File: config.mk
export PLATFORM = ihp-sg13g2
export DESIGN_NAME = dot_seq_flat
export DESIGN_NICKNAME = d
export VERILOG_FILES = /design/src/rtl/dot_seq_if.sv /design/src/rtl/dot_seq.sv /design/src/flat_wrapper.sv
export SDC_FILE = /design/constraint.sdc
export NUM_CORES = 1
export LEC_CHECK = 0
export BUFFER_PORTS_ARGS = -buffer_cell sg13g2_buf_2
export CAP_MARGIN = 25
export CORE_ASPECT_RATIO = 1.1
export CORE_MARGIN = 20
export CORE_UTILIZATION = 25
export DETAILED_ROUTE_END_ITERATION = 7
export PLACE_DENSITY = 0.42
export SKIP_LAST_GASP = 1
export SLEW_MARGIN = 20
export SYNTH_ARGS = -nofsm -noshare
export SYNTH_HDL_FRONTEND = slang
export SYNTH_SLANG_ARGS = --single-unit
File: constraint.sdc
create_clock -name clk -period 1.9 [get_ports clk]
set_input_delay 0.19 -clock clk [delete_from_list [all_inputs] [get_ports clk]]
set_output_delay 0.19 -clock clk [all_outputs]
set_load 0.01 [all_outputs]
File: src/rtl/dot_seq_if.sv
// dot_seq_if: MAC-side bus between the dot-product sequencer and an external MAC unit
// Signals:
//   mac_b, mac_c   weight / input operands
//   mac_st         MAC start level
//   mac_clr        one-cycle accumulator clear pulse
//   mac_result     accumulator value (8-bit float, sign in bit 7)
//   mac_done       MAC done level (may linger from the previous operation)
// Modports: master = sequencer side, slave = MAC side
interface dot_seq_if;
    logic [7:0] mac_b;
    logic [7:0] mac_c;
    logic       mac_st;
    logic       mac_clr;
    logic [7:0] mac_result;
    logic       mac_done;
    modport master (output mac_b, mac_c, mac_st, mac_clr, input mac_result, mac_done);
    modport slave (input mac_b, mac_c, mac_st, mac_clr, output mac_result, mac_done);
endinterface

File: src/rtl/dot_seq.sv
// dot_seq: sequences a dot product of up to N_MAX weight/input pairs through an external MAC
// Ports:
//   clk, rst                  clock; asynchronous active-high reset
//   wr_en/wr_addr/wr_w/wr_x   operand buffer write, accepted only while idle
//   len, relu_en, start       run request; len (clamped to N_MAX) and relu_en sampled on accept
//   busy, done, err, y        run status, completion pulse, MAC timeout flag, held result
//   mac                       MAC bus (dot_seq_if.master)
module dot_seq #(
    parameter int N_MAX   = 8,
    parameter int TIMEOUT = 255
) (
    input  logic       clk,
    input  logic       rst,
    input  logic       wr_en,
    input  logic [2:0] wr_addr,
    input  logic [7:0] wr_w,
    input  logic [7:0] wr_x,
    input  logic [3:0] len,
    input  logic       relu_en,
    input  logic       start,
    output logic       busy,
    output logic       done,
    output logic       err,
    output logic [7:0] y,
    dot_seq_if.master  mac
);
    localparam int AW = (N_MAX > 1) ? $clog2(N_MAX) : 1;
    localparam int TW = $clog2(TIMEOUT + 1);
    localparam logic [3:0] LEN_MAX = 4'(N_MAX);
    localparam logic [TW-1:0] WAIT_LAST = TW'(TIMEOUT - 1);

    typedef enum logic [2:0] {IDLE, CLEAR, ISSUE, ARM, WAIT, RELEASE, FINISH} stateT;

    stateT         state, nextState;
    logic [7:0]    wBuf [N_MAX];
    logic [7:0]    xBuf [N_MAX];
    logic [3:0]    idx, lenQ;
    logic          reluQ, armCnt;
    logic [TW-1:0] waitCnt;
    logic [7:0]    macB, macC;
    wire  [3:0]    idxInc = idx + 4'd1;

    assign mac.mac_b = macB;
    assign mac.mac_c = macC;

    // Buffer has no reset so operands survive a mid-run reset.
    always_ff @(posedge clk)
        if (wr_en && state == IDLE) begin
            wBuf[wr_addr[AW-1:0]] <= wr_w;
            xBuf[wr_addr[AW-1:0]] <= wr_x;
        end

    always_ff @(posedge clk or posedge rst)
        if (rst) state <= IDLE;
        else state <= nextState;

    always_comb begin
        nextState   = state;
        mac.mac_st  = 1'b0;
        mac.mac_clr = 1'b0;
        case (state)
            IDLE:    nextState = start ? CLEAR : IDLE;
            CLEAR: begin
                mac.mac_clr = 1'b1;
                nextState   = (lenQ == 4'd0) ? FINISH : ISSUE;
            end
            ISSUE: begin
                mac.mac_st = 1'b1;
                nextState  = ARM;
            end
            // mac_done is ignored here so a done left over from the last operation is masked
            ARM: begin
                mac.mac_st = 1'b1;
                nextState  = armCnt ? WAIT : ARM;
            end
            WAIT: begin
                mac.mac_st = 1'b1;
                nextState  = mac.mac_done ? RELEASE : (waitCnt == WAIT_LAST) ? FINISH : WAIT;
            end
            RELEASE: nextState = (idxInc == lenQ) ? FINISH : ISSUE;
            FINISH:  nextState = IDLE;
            default: nextState = IDLE;
        endcase
    end

    always_ff @(posedge clk or posedge rst)
        if (rst) begin
            busy    <= 1'b0;
            done    <= 1'b0;
            err     <= 1'b0;
            y       <= 8'h00;
            macB    <= 8'h00;
            macC    <= 8'h00;
            idx     <= 4'd0;
            lenQ    <= 4'd0;
            reluQ   <= 1'b0;
            armCnt  <= 1'b0;
            waitCnt <= '0;
        end else begin
            done <= 1'b0;
            case (state)
                IDLE:
                    if (start) begin
                        lenQ  <= (len > LEN_MAX) ? LEN_MAX : len;
                        reluQ <= relu_en;
                        err   <= 1'b0;
                        busy  <= 1'b1;
                    end
                // Operands are loaded on entry to ISSUE so they are valid as mac_st rises.
                CLEAR: begin
                    idx  <= 4'd0;
                    macB <= wBuf[0];
                    macC <= xBuf[0];
                end
                ISSUE: armCnt <= 1'b0;
                ARM: begin
                    armCnt  <= 1'b1;
                    waitCnt <= '0;
                end
                WAIT: begin
                    waitCnt <= waitCnt + 1'b1;
                    if (!mac.mac_done && waitCnt == WAIT_LAST) err <= 1'b1;
                end
                RELEASE: begin
                    idx  <= idxInc;
                    macB <= wBuf[idxInc[AW-1:0]];
                    macC <= xBuf[idxInc[AW-1:0]];
                end
                FINISH: begin
                    y    <= (lenQ == 4'd0 || err || (reluQ && mac.mac_result[7])) ? 8'h00 : mac.mac_result;
                    done <= 1'b1;
                    busy <= 1'b0;
                end
                default: ;
            endcase
        end
endmodule

File: src/flat_wrapper.sv
// flat-port wrapper written by rule: the top's interface ports become plain ports
module dot_seq_flat 
#(
    parameter int N_MAX   = 8,
    parameter int TIMEOUT = 255
)
  (clk, rst, wr_en, wr_addr, wr_w, wr_x, len, relu_en, start, busy, done, err, y, mac_mac_b, mac_mac_c, mac_mac_st, mac_mac_clr, mac_mac_result, mac_mac_done);
  dot_seq_if mac_i ();
  input  logic clk;
  input  logic rst;
  input  logic wr_en;
  input  logic [2:0] wr_addr;
  input  logic [7:0] wr_w;
  input  logic [7:0] wr_x;
  input  logic [3:0] len;
  input  logic relu_en;
  input  logic start;
  output logic busy;
  output logic done;
  output logic err;
  output logic [7:0] y;
  output wire logic [$bits(mac_i.mac_b)-1:0] mac_mac_b;
  output wire logic [$bits(mac_i.mac_c)-1:0] mac_mac_c;
  output wire logic [$bits(mac_i.mac_st)-1:0] mac_mac_st;
  output wire logic [$bits(mac_i.mac_clr)-1:0] mac_mac_clr;
  input wire logic [$bits(mac_i.mac_result)-1:0] mac_mac_result;
  input wire logic [$bits(mac_i.mac_done)-1:0] mac_mac_done;
  assign mac_mac_b = mac_i.mac_b;
  assign mac_mac_c = mac_i.mac_c;
  assign mac_mac_st = mac_i.mac_st;
  assign mac_mac_clr = mac_i.mac_clr;
  assign mac_i.mac_result = mac_mac_result;
  assign mac_i.mac_done = mac_mac_done;
  dot_seq #(.N_MAX(N_MAX), .TIMEOUT(TIMEOUT)) u_core (.clk(clk), .rst(rst), .wr_en(wr_en), .wr_addr(wr_addr), .wr_w(wr_w), .wr_x(wr_x), .len(len), .relu_en(relu_en), .start(start), .busy(busy), .done(done), .err(err), .y(y), .mac(mac_i));
endmodule
==> results of run 1 <==
==> layer usage <==
metal	vias to the layer above	global-route usage, %
Metal1	2853	-
Metal2	2411	11.9
Metal3	23	8.38
Metal4	0	0
Metal5	-	0
==> layout make-up <==
type / count / share of cell area [%]
Tie cell: 128 / 5.11
Sequential cell: 176 / 47.4
Clock buffer: 49 / 8.27
Clock inverter: 16 / 0.479
Timing Repair Buffer: 137 / 7.14
Inverter: 31 / 0.948
Multi-Input combinational cell: 380 / 30.6
==> cells in the final DEF, fill, tap and decap left out, types with 3 or more instances in the layout <==
master	Yosys	layout
sg13g2_nand4_1	3	3
sg13g2_a22oi_1	27	27
sg13g2_nand3_1	11	11
sg13g2_o21ai_1	44	44
sg13g2_and2_1	11	11
sg13g2_nand2_1	32	32
sg13g2_inv_1	29	45
sg13g2_a21o_1	5	5
sg13g2_buf_8	9	35
sg13g2_xnor2_1	4	4
sg13g2_mux2_2	18	18
sg13g2_nor2_2	3	3
sg13g2_a21oi_1	16	16
sg13g2_dfrbpq_1	176	176
sg13g2_nand2b_1	9	9
sg13g2_tiehi	1	128
sg13g2_a221oi_1	3	3
sg13g2_nor2b_1	7	7
sg13g2_nor3_2	3	3
sg13g2_mux4_1	23	23
sg13g2_mux2_1	129	129
sg13g2_nor2_1	22	22
sg13g2_dlygate4sd3_1	0	14
sg13g2_buf_16	5	16
sg13g2_buf_1	31	47
sg13g2_buf_2	6	72
==> final timing paths <==
check	start	depth (start not counted)	end	slack, ns
max reg2reg	u_core.idx[1]	7	u_core.mac.mac_c[0]	0.31
min reg2reg	u_core.mac.mac_c[3]	2	u_core.mac.mac_c[3]	0.28
max	u_core.state[2]	5	mac_mac_clr	0.30
max in group asynchronous	rst	4	u_core.mac.mac_b[2]	1.14
min in group asynchronous	rst	2	u_core.reluQ	0.15
min	start	3	u_core.busy	0.05
==> flip-flops by register name (all words and copies together) (netlist names), 3 cells and up <==
register and count:
u_core.mac.mac_c 8, u_core.idx 4, u_core.waitCnt 8, u_core.mac.mac_b 8, u_core.xBuf 64, u_core.state 3
u_core.lenQ 4, u_core.y 8, u_core.wBuf 64
==> metrics by stage <==
stage                     instances  area [sq um]  utilization (%)
after CTS                       917         18200             30.6
after global routing            917         18200             30.6
after detailed placement        838         16400             27.5
after global placement          838         16400             27.5
final                           917         18200             30.6
after floorplan                 773         16100                -
==> power breakdown <==
| part | internal (uW) | switching, uW | total (uW) |
|---|---|---|---|
| Combinational | 1270 | 1000 | 2280 |
| Sequential | 6610 | 462 | 7070 |
| Clock | 2520 | 1230 | 3760 |
==> cell families after synthesis <==
logic type | count (synthesis) | synth area share [%]
compound gates | 95 | 6.21
xor+xnor | 6 | 0.573
buf+inv | 89 | 6.53
flops | 176 | 56.7
mux | 170 | 23.5
other cells | 1 | 0.0478
simple gates | 109 | 6.35
==> cells in the mapped netlist, drive strengths merged <==
library cell and number:
dfrbpq 176, mux2 147, buf 58, o21ai 44, nand2 32, inv 31
a22oi 27, nor2 25, mux4 23, a21oi 16, and2 11, nand3 11
nand2b 10, nor2b 7, a21o 5, nor3 5, xnor2 4, a221oi 3
nand4 3, nor4 3, xor2 2, and4 1, nand3b 1, tiehi 1
==> worst reg2reg max path, stage delays in order, from the launching register on <==
cell and delay [ns]:
sg13g2_dfrbpq_1 0.28, sg13g2_buf_2 0.22, sg13g2_buf_1 0.29, sg13g2_mux2_1 0.23
sg13g2_a22oi_1 0.08, sg13g2_o21ai_1 0.08, sg13g2_a221oi_1 0.19, sg13g2_a21oi_1 0.09
==> results, run 1 <==
- The flow ran to the end, but the final reports show violations.
- The final reports fail on fanout limit.
- The power density over the cells is 721 mW/mm^2.
- At the pin with the least slew margin, the transition time is 0.376 ns.
- The number of setup buffers added after CTS is 0.
- During tapcell insertion the tool placed 0 well taps.
- In the global route stage, overall resource usage came out at 4.99%.
- Summing every instance area after synthesis gives about 0.015 sq mm.
- The clock drives around 180 sinks.
- The routed wire length on Metal4 is around 110 um.
- The largest single stage delay on the critical path is 0.27 ns.
- Across the VDD grid, the largest voltage drop is between 0.007 and 0.008 V.
- The HPWL after detailed placement is between 20 and 25 mm.
- The antenna diode count is 0.
- The routed length on Metal3 is 14.3 mm.
- The sequential cells in the finished layout cover a total of 0.00862 sq mm.
- The post-cts hold buffer count is 14.
- The tool flagged a number of max-cap violations equal to 0.
- The final layout contains 940 nets.
- The deepest clock path buffer count is 3.
- The share of final-layout standard cells stronger than drive strength 1 is ~17%.
- The height of the chip is 299 um.
- The top cell type's share of synthesized area is around 57%.
- The master cell of the clock root buffer is sg13g2_buf_8.
- Synthesis inferred between 150 and 200 register bits.
- The relative slew slack is a little under nine tenths.
- The die covers just over 0.08 sq mm.
- In the post-synthesis netlist, the biggest area contributors are sg13g2_dfrbpq_1 57%, sg13g2_mux2_1 15%, sg13g2_mux4_1 5.8%.
- Of the synthesized area, sequential elements account for between 50% and 60%.
- The first global-routing pass estimated roughly 46 mm of wire.
- Across all layers, the routed design uses between 5000 and 6000 vias.
- The critical path is of the reg -> out type.
- The multi-input combinational cells in the finished layout cover a total of approximately 0.0056 sq mm.
- The clock tree synthesis step divided the H-tree into 5 levels.
- Summed over all failing endpoints, the final setup total negative slack is 0 ns.
- After clock tree synthesis, the repair step resized 0 gates.
- The layout filler cell count is around 3900.
- Grouping stages by cell kind, the critical path spends the most delay in buffers and inverters.
- The total area inside the core boundary comes to just under 0.06 sq mm.
- The worst hold slack is 0.0453 ns.
- The cell count after synthesis is ~650.
- The number of search-and-repair iterations in the first detailed-routing pass is 6.
- The share of the clock period used by the worst path is 84.2%.
- Signal routing reaches up to Metal4.
- The via density per instance is 5.77.
- The time the final worst path needs with I/O delays and setup is 1.60 ns.
- Once detail routing completed, the nets flagged for antenna violations numbered 0.
- Pin placement for this block handled 66 I/O pins.
- The critical-path maximum fanout is 8.
- TritonCTS built the clock tree.
- The data arrival time of the worst path is 1.41 ns.
- The number of endpoints failing setup at the final stage is 0.
- The cell repeated most along the worst path is sg13g2_buf_1.
- From synthesis to final layout, the design area changed by 19.7%.
- The wire length on Metal2 is about 16 mm.
- Summed over all layers, the global routing overflow is 0.
- The effective utilization at floorplan is between 20% and 30%.
- The number of standard-cell rows in the floorplan is 67.
- The minimum setup slack in the final design is between 0.3 and 0.4 ns.
- The nature of the critical path endpoint is an output port.
- sg13g2_dfrbpq_1 takes more of the synthesized area than any other cell.
- At the later pin of the worst-skew pair, clock insertion delay measures around 0.37 ns.
- The aggregate routed wire length is between 30 and 40 mm.
- The residual DRC count is 0.
- The worst setup skew after layout is roughly 0.009 ns.
- After the first detailed-routing iteration, the DRC count stood at approximately 200.
- Timing analysis after detailed placement gives a worst setup slack of 0.287 ns.
- Clock-pin slew was measured on the worst setup and hold paths at around 0.030 ns.
- The power after layout is roughly 13000 uW.
- STA puts the critical path data required time at 1.71 ns.
- After detailed routing, the average wire length per cell comes to 33.5 um.
- The width of the die is 275 um.
- The master of the slowest instance on the critical path is sg13g2_dfrbpq_1.
- Setup repair after global routing left no endpoint under its margin.
- The number of global-route vias before repair is approximately 6000.
- Clock tree synthesis inserted a total of 49 buffers.
- The weighted congestion reported at the end of routability-driven placement is a little under 0.5.
- The count of buffers added on input and output ports is 65.
- Entering global routing, the biggest net connects 17 pins.
- Summed over all cells, the static leakage comes to between 2 and 3 uW.
- The number of antenna violations at the first check in global routing is 0.
- Each instance of the synthesized netlist takes up on average roughly 24 sq um.
- The count of synthesis-stage warnings from yosys is 1.
- The number of max-fanout violations in the final report was 1.
- The number of buffers and inverters on the critical path is 4.
- Walking the worst path, the cells encountered are buf_1, buf_1, buf_1, nor2_1, buf_2.
- The final-report max-slew violation count is 0.
- Derived from the worst setup path, the maximum achievable clock frequency is 625 MHz.
- The path class of the lowest-slack min-delay path is in -> reg.
- The kind of launch point of the worst setup path is a register.
- After synthesis, the netlist uses 34 different library cells.
- The final hold violation count is 0.
(Power assumes the default switching activity.)
==> run 2, diff against run 1 <==
--- a/config.mk
+++ b/config.mk
@@ -11,7 +11,7 @@
 export CORE_MARGIN = 20
 export CORE_UTILIZATION = 25
 export DETAILED_ROUTE_END_ITERATION = 7
-export PLACE_DENSITY = 0.42
+export PLACE_DENSITY = 0.44
 export SKIP_LAST_GASP = 1
 export SLEW_MARGIN = 20
 export SYNTH_ARGS = -nofsm -noshare
==> constraint.sdc (replaced) <==
create_clock -name clk -period 1.3 [get_ports clk]
set_input_delay 0.13 -clock clk [delete_from_list [all_inputs] [get_ports clk]]
set_output_delay 0.13 -clock clk [all_outputs]
set_load 0.01 [all_outputs]
==> results, run 2 (synthesized netlist as in run 1, its figures left out) <==
- The total non-filler cell area in the finished layout is 0.0188 sq mm (+3.2%).
- The core region area is 0.0594 sq mm (unchanged).
- The share of the clock period used by the worst path is a little over nine tenths.
- The antenna diode count is 0 (unchanged).
- The combinational fraction of design power is 18.2% (+0.8 points).
- The post-route core utilization is 31.6% (+0.99 points).
- The critical-path maximum fanout is 6 (-2).
- The top-level I/O count was 66 (unchanged).
- The switching fraction of total power is 20.6% (about the same).
- The tap cell instance count came to 0 (unchanged).
- The number of global-route vias before repair is 6040 (+0.68%).
- The routed wire length on Metal4 is 260 um (+140%).
- The effective utilization at floorplan is 25.6% (unchanged).
- The power share of the clock group is 28.5% (-0.2 points).
- The highest layer used for signal routing is Metal4.
- The net count reported at finish is 976 (+3.8%).
- The transition at the pin with the smallest max-transition slack came to 0.301 ns (-0.0748 ns).
- The via density per instance is 5.70 (-1.2%).
- The type of the setup path with the least slack is reg -> reg.
- The number of max-fanout violations in the final report is 1 (unchanged).
- The largest net degree at the start of global routing came to 17 (unchanged).
- The source-to-sink clock delay at the later pin of the worst-skew pair came to 0.37 ns (about the same).
- The library cell used most frequently in the layout, excluding fill and tap cells, is sg13g2_dfrbpq_1.
- The maximum level of the CTS H-tree was 5 (unchanged).
- The flow ran to the end, but the final reports show violations.
- Counting I/O delays and the setup requirement, the final critical path takes 1.26 ns.
- The max-capacitance violation count was 0 (unchanged).
- The data required time of the worst path came to 1.55 ns (-0.16 ns).
- The internal portion of total power was 15300 uW (+47%).
- Static timing analysis puts the maximum clock frequency at between 700 and 800 MHz.
- The total net switching power was 3970 uW (+47%).
- The worst setup skew after layout came to 0.00523 ns (-0.00385 ns).
- The first-pass GRT wire length is 45.8 mm (+0.38%).
- The leakage power total is 2.66 uW (-0.96%).
- The cell count after placement was 858 (+2.4%).
- The wire length on Metal2 is 15.9 mm (-2.7%).
- The number of standard-cell rows in the floorplan came to 67 (unchanged).
- Clock tree synthesis selected as its root buffer the cell sg13g2_buf_8.
- Setup repair after global routing could not meet its margin everywhere.
- The worst voltage drop across the vdd grid is 0.00840 V (+15%).
- The remaining global-route overflow is 0 (unchanged).
- The weighted congestion reported at the end of routability-driven placement came to 0.501 (+1.1%).
- The checks that failed: fanout limit.
- The worst setup path is launched from a register.
- The pre-CTS setup slack is -0.0371 ns (-0.324 ns).
- The setup slack on the worst flop-to-flop path was 0.04 ns (-0.27 ns).
- The residual DRC count is 0 (unchanged).
- The sequential fraction of design power is 53.2% (-0.7 points).
- Leaving out fill and tap cells, the most frequent cells in the layout are 175 x sg13g2_dfrbpq_1, 129 x sg13g2_mux2_1, 128 x sg13g2_tiehi, 89 x sg13g2_buf_2, 45 x sg13g2_inv_1.
- The number of buffers inserted during clock tree synthesis came to 49 (unchanged).
- The detail-routed net length per standard cell is 32.0 um (-4.6%).
- The data arrival time of the worst path is 1.52 ns (+0.11 ns).
- The worst setup path is captured at a register.
- The HPWL after detailed placement is 22.5 mm (-0.62%).
- The tightest min-delay check is of the in -> reg type.
- The number of nets with antenna violations after routing is 0 (unchanged).
- The number of search-and-repair iterations in the first detailed-routing pass is 4 (-2).
- The deepest clock path buffer count came to 3 (unchanged).
- The routed length on Metal3 is 14.3 mm (about the same).
- The global router's overall resource usage is 4.98% (-0.014 points).
- The starting DRC count in detailed routing is 201 (+2.6%).
- The post-layout instance count excluding filler cells is 953 (+3.9%).
- The placed standard-cell area is 0.0167 sq mm (+1.8%).
- The share of final-layout standard cells stronger than drive strength 1 is 19.8% (+3.0 points).
- The aggregate routed wire length is 30.5 mm (-0.90%).
- The routed via count is 5428 (+2.7%).
- The number of port buffers was 65 (unchanged).
- The relative slew slack was 88.0% (+3.0 points).
- The power after layout is 19300 uW (+47%).
- The number of antenna violations at the first check in global routing is 0 (unchanged).
- The height of the chip was 299 um (unchanged).
- The number of endpoints failing setup at the final stage is 0 (unchanged).
- The width of the die is 275 um (unchanged).
- The CTS clock-pin slew for the worst setup and hold paths is 0.03 ns (about the same).
- The total die area is 0.0821 sq mm (unchanged).
- The final hold violation count is 0 (unchanged).
- The final-report max-slew violation count came to 0 (unchanged).
- The minimum setup slack in the final design is 0.0381 ns (-0.263 ns).
- The power density over the cells is 1030 mW/mm^2 (+43%).
- The clock tree from TritonCTS is done.
- The clock sink count is 176 (unchanged).
- The area growth from synthesis to layout is 23.6%.
run 2: per-layer routing:
metal   global-route usage, %  vias to the layer above
Metal2                   11.8                     2480
Metal3                   8.41                       28
Metal1                      -                     2920
Metal4                 0.0523                        0
Metal5                      0                        -
run 2: layout make-up:
| cell class | instances | area [sq um] |
|---|---|---|
| Clock inverter | 16 | 87.1 |
| Multi-Input combinational cell | 380 | 5580 |
| Sequential cell | 176 | 8620 |
| Timing Repair Buffer | 173 | 1870 |
| Inverter | 31 | 172 |
| Fill cell | 3827 | 40700 |
| Clock buffer | 49 | 1500 |
| Tie cell | 128 | 929 |
run 2: metrics by stage:
step                      setup TNS, ns  hold WS [ns]
after floorplan                       0         0.226
after global placement           -0.592         0.278
after detailed placement         -0.435         0.279
after CTS                       -0.0400      0.000561
after global routing             -0.457       0.00299
final                                 0        0.0213
run 2: final timing paths:
check                                       to  cells after the start                 from
max                          u_core.wBuf[2][5]                      7      u_core.state[0]
min                          u_core.wBuf[5][6]                      2              wr_w[6]
max reg2reg                  u_core.wBuf[2][5]                      7      u_core.state[0]
min reg2reg                u_core.mac.mac_c[6]                      2  u_core.mac.mac_c[6]
max in group asynchronous  u_core.mac.mac_c[5]                      3                  rst
min in group asynchronous       u_core.lenQ[2]                      2                  rst
run 2: timing repair:
item                                    in CTS  in global routing
endpoints found under the setup margin      15                 49
pin swaps                                    1                  4
hold buffers                                24                  1
setup buffers                                2                  3
cloned                                       0                  0
gates resized for setup                      3                 14
hold endpoints to repair                    41                  1
run 2: power by group through the flow:
stage | sequential (uW) | combinational, uW | clock [uW]
4_1_cts | 10300 | 3570 | 5620
2_1_floorplan | 10200 | 2540 | 0
5_1_grt | 10400 | 3890 | 5850
3_5_place_dp | 10400 | 3490 | 0
3_3_place_gp | 10400 | 3490 | 0
6_report | 10300 | 3520 | 5510
run 2: worst max-delay path, stage by stage, from the launching register on:
cell and delay (ns):
sg13g2_dfrbpq_1 0.18, sg13g2_nor2_2 0.06, sg13g2_nand3_1 0.13, sg13g2_nand2b_2 0.19
sg13g2_nor3_2 0.20, sg13g2_buf_2 0.13, sg13g2_buf_8 0.08, sg13g2_mux2_2 0.17
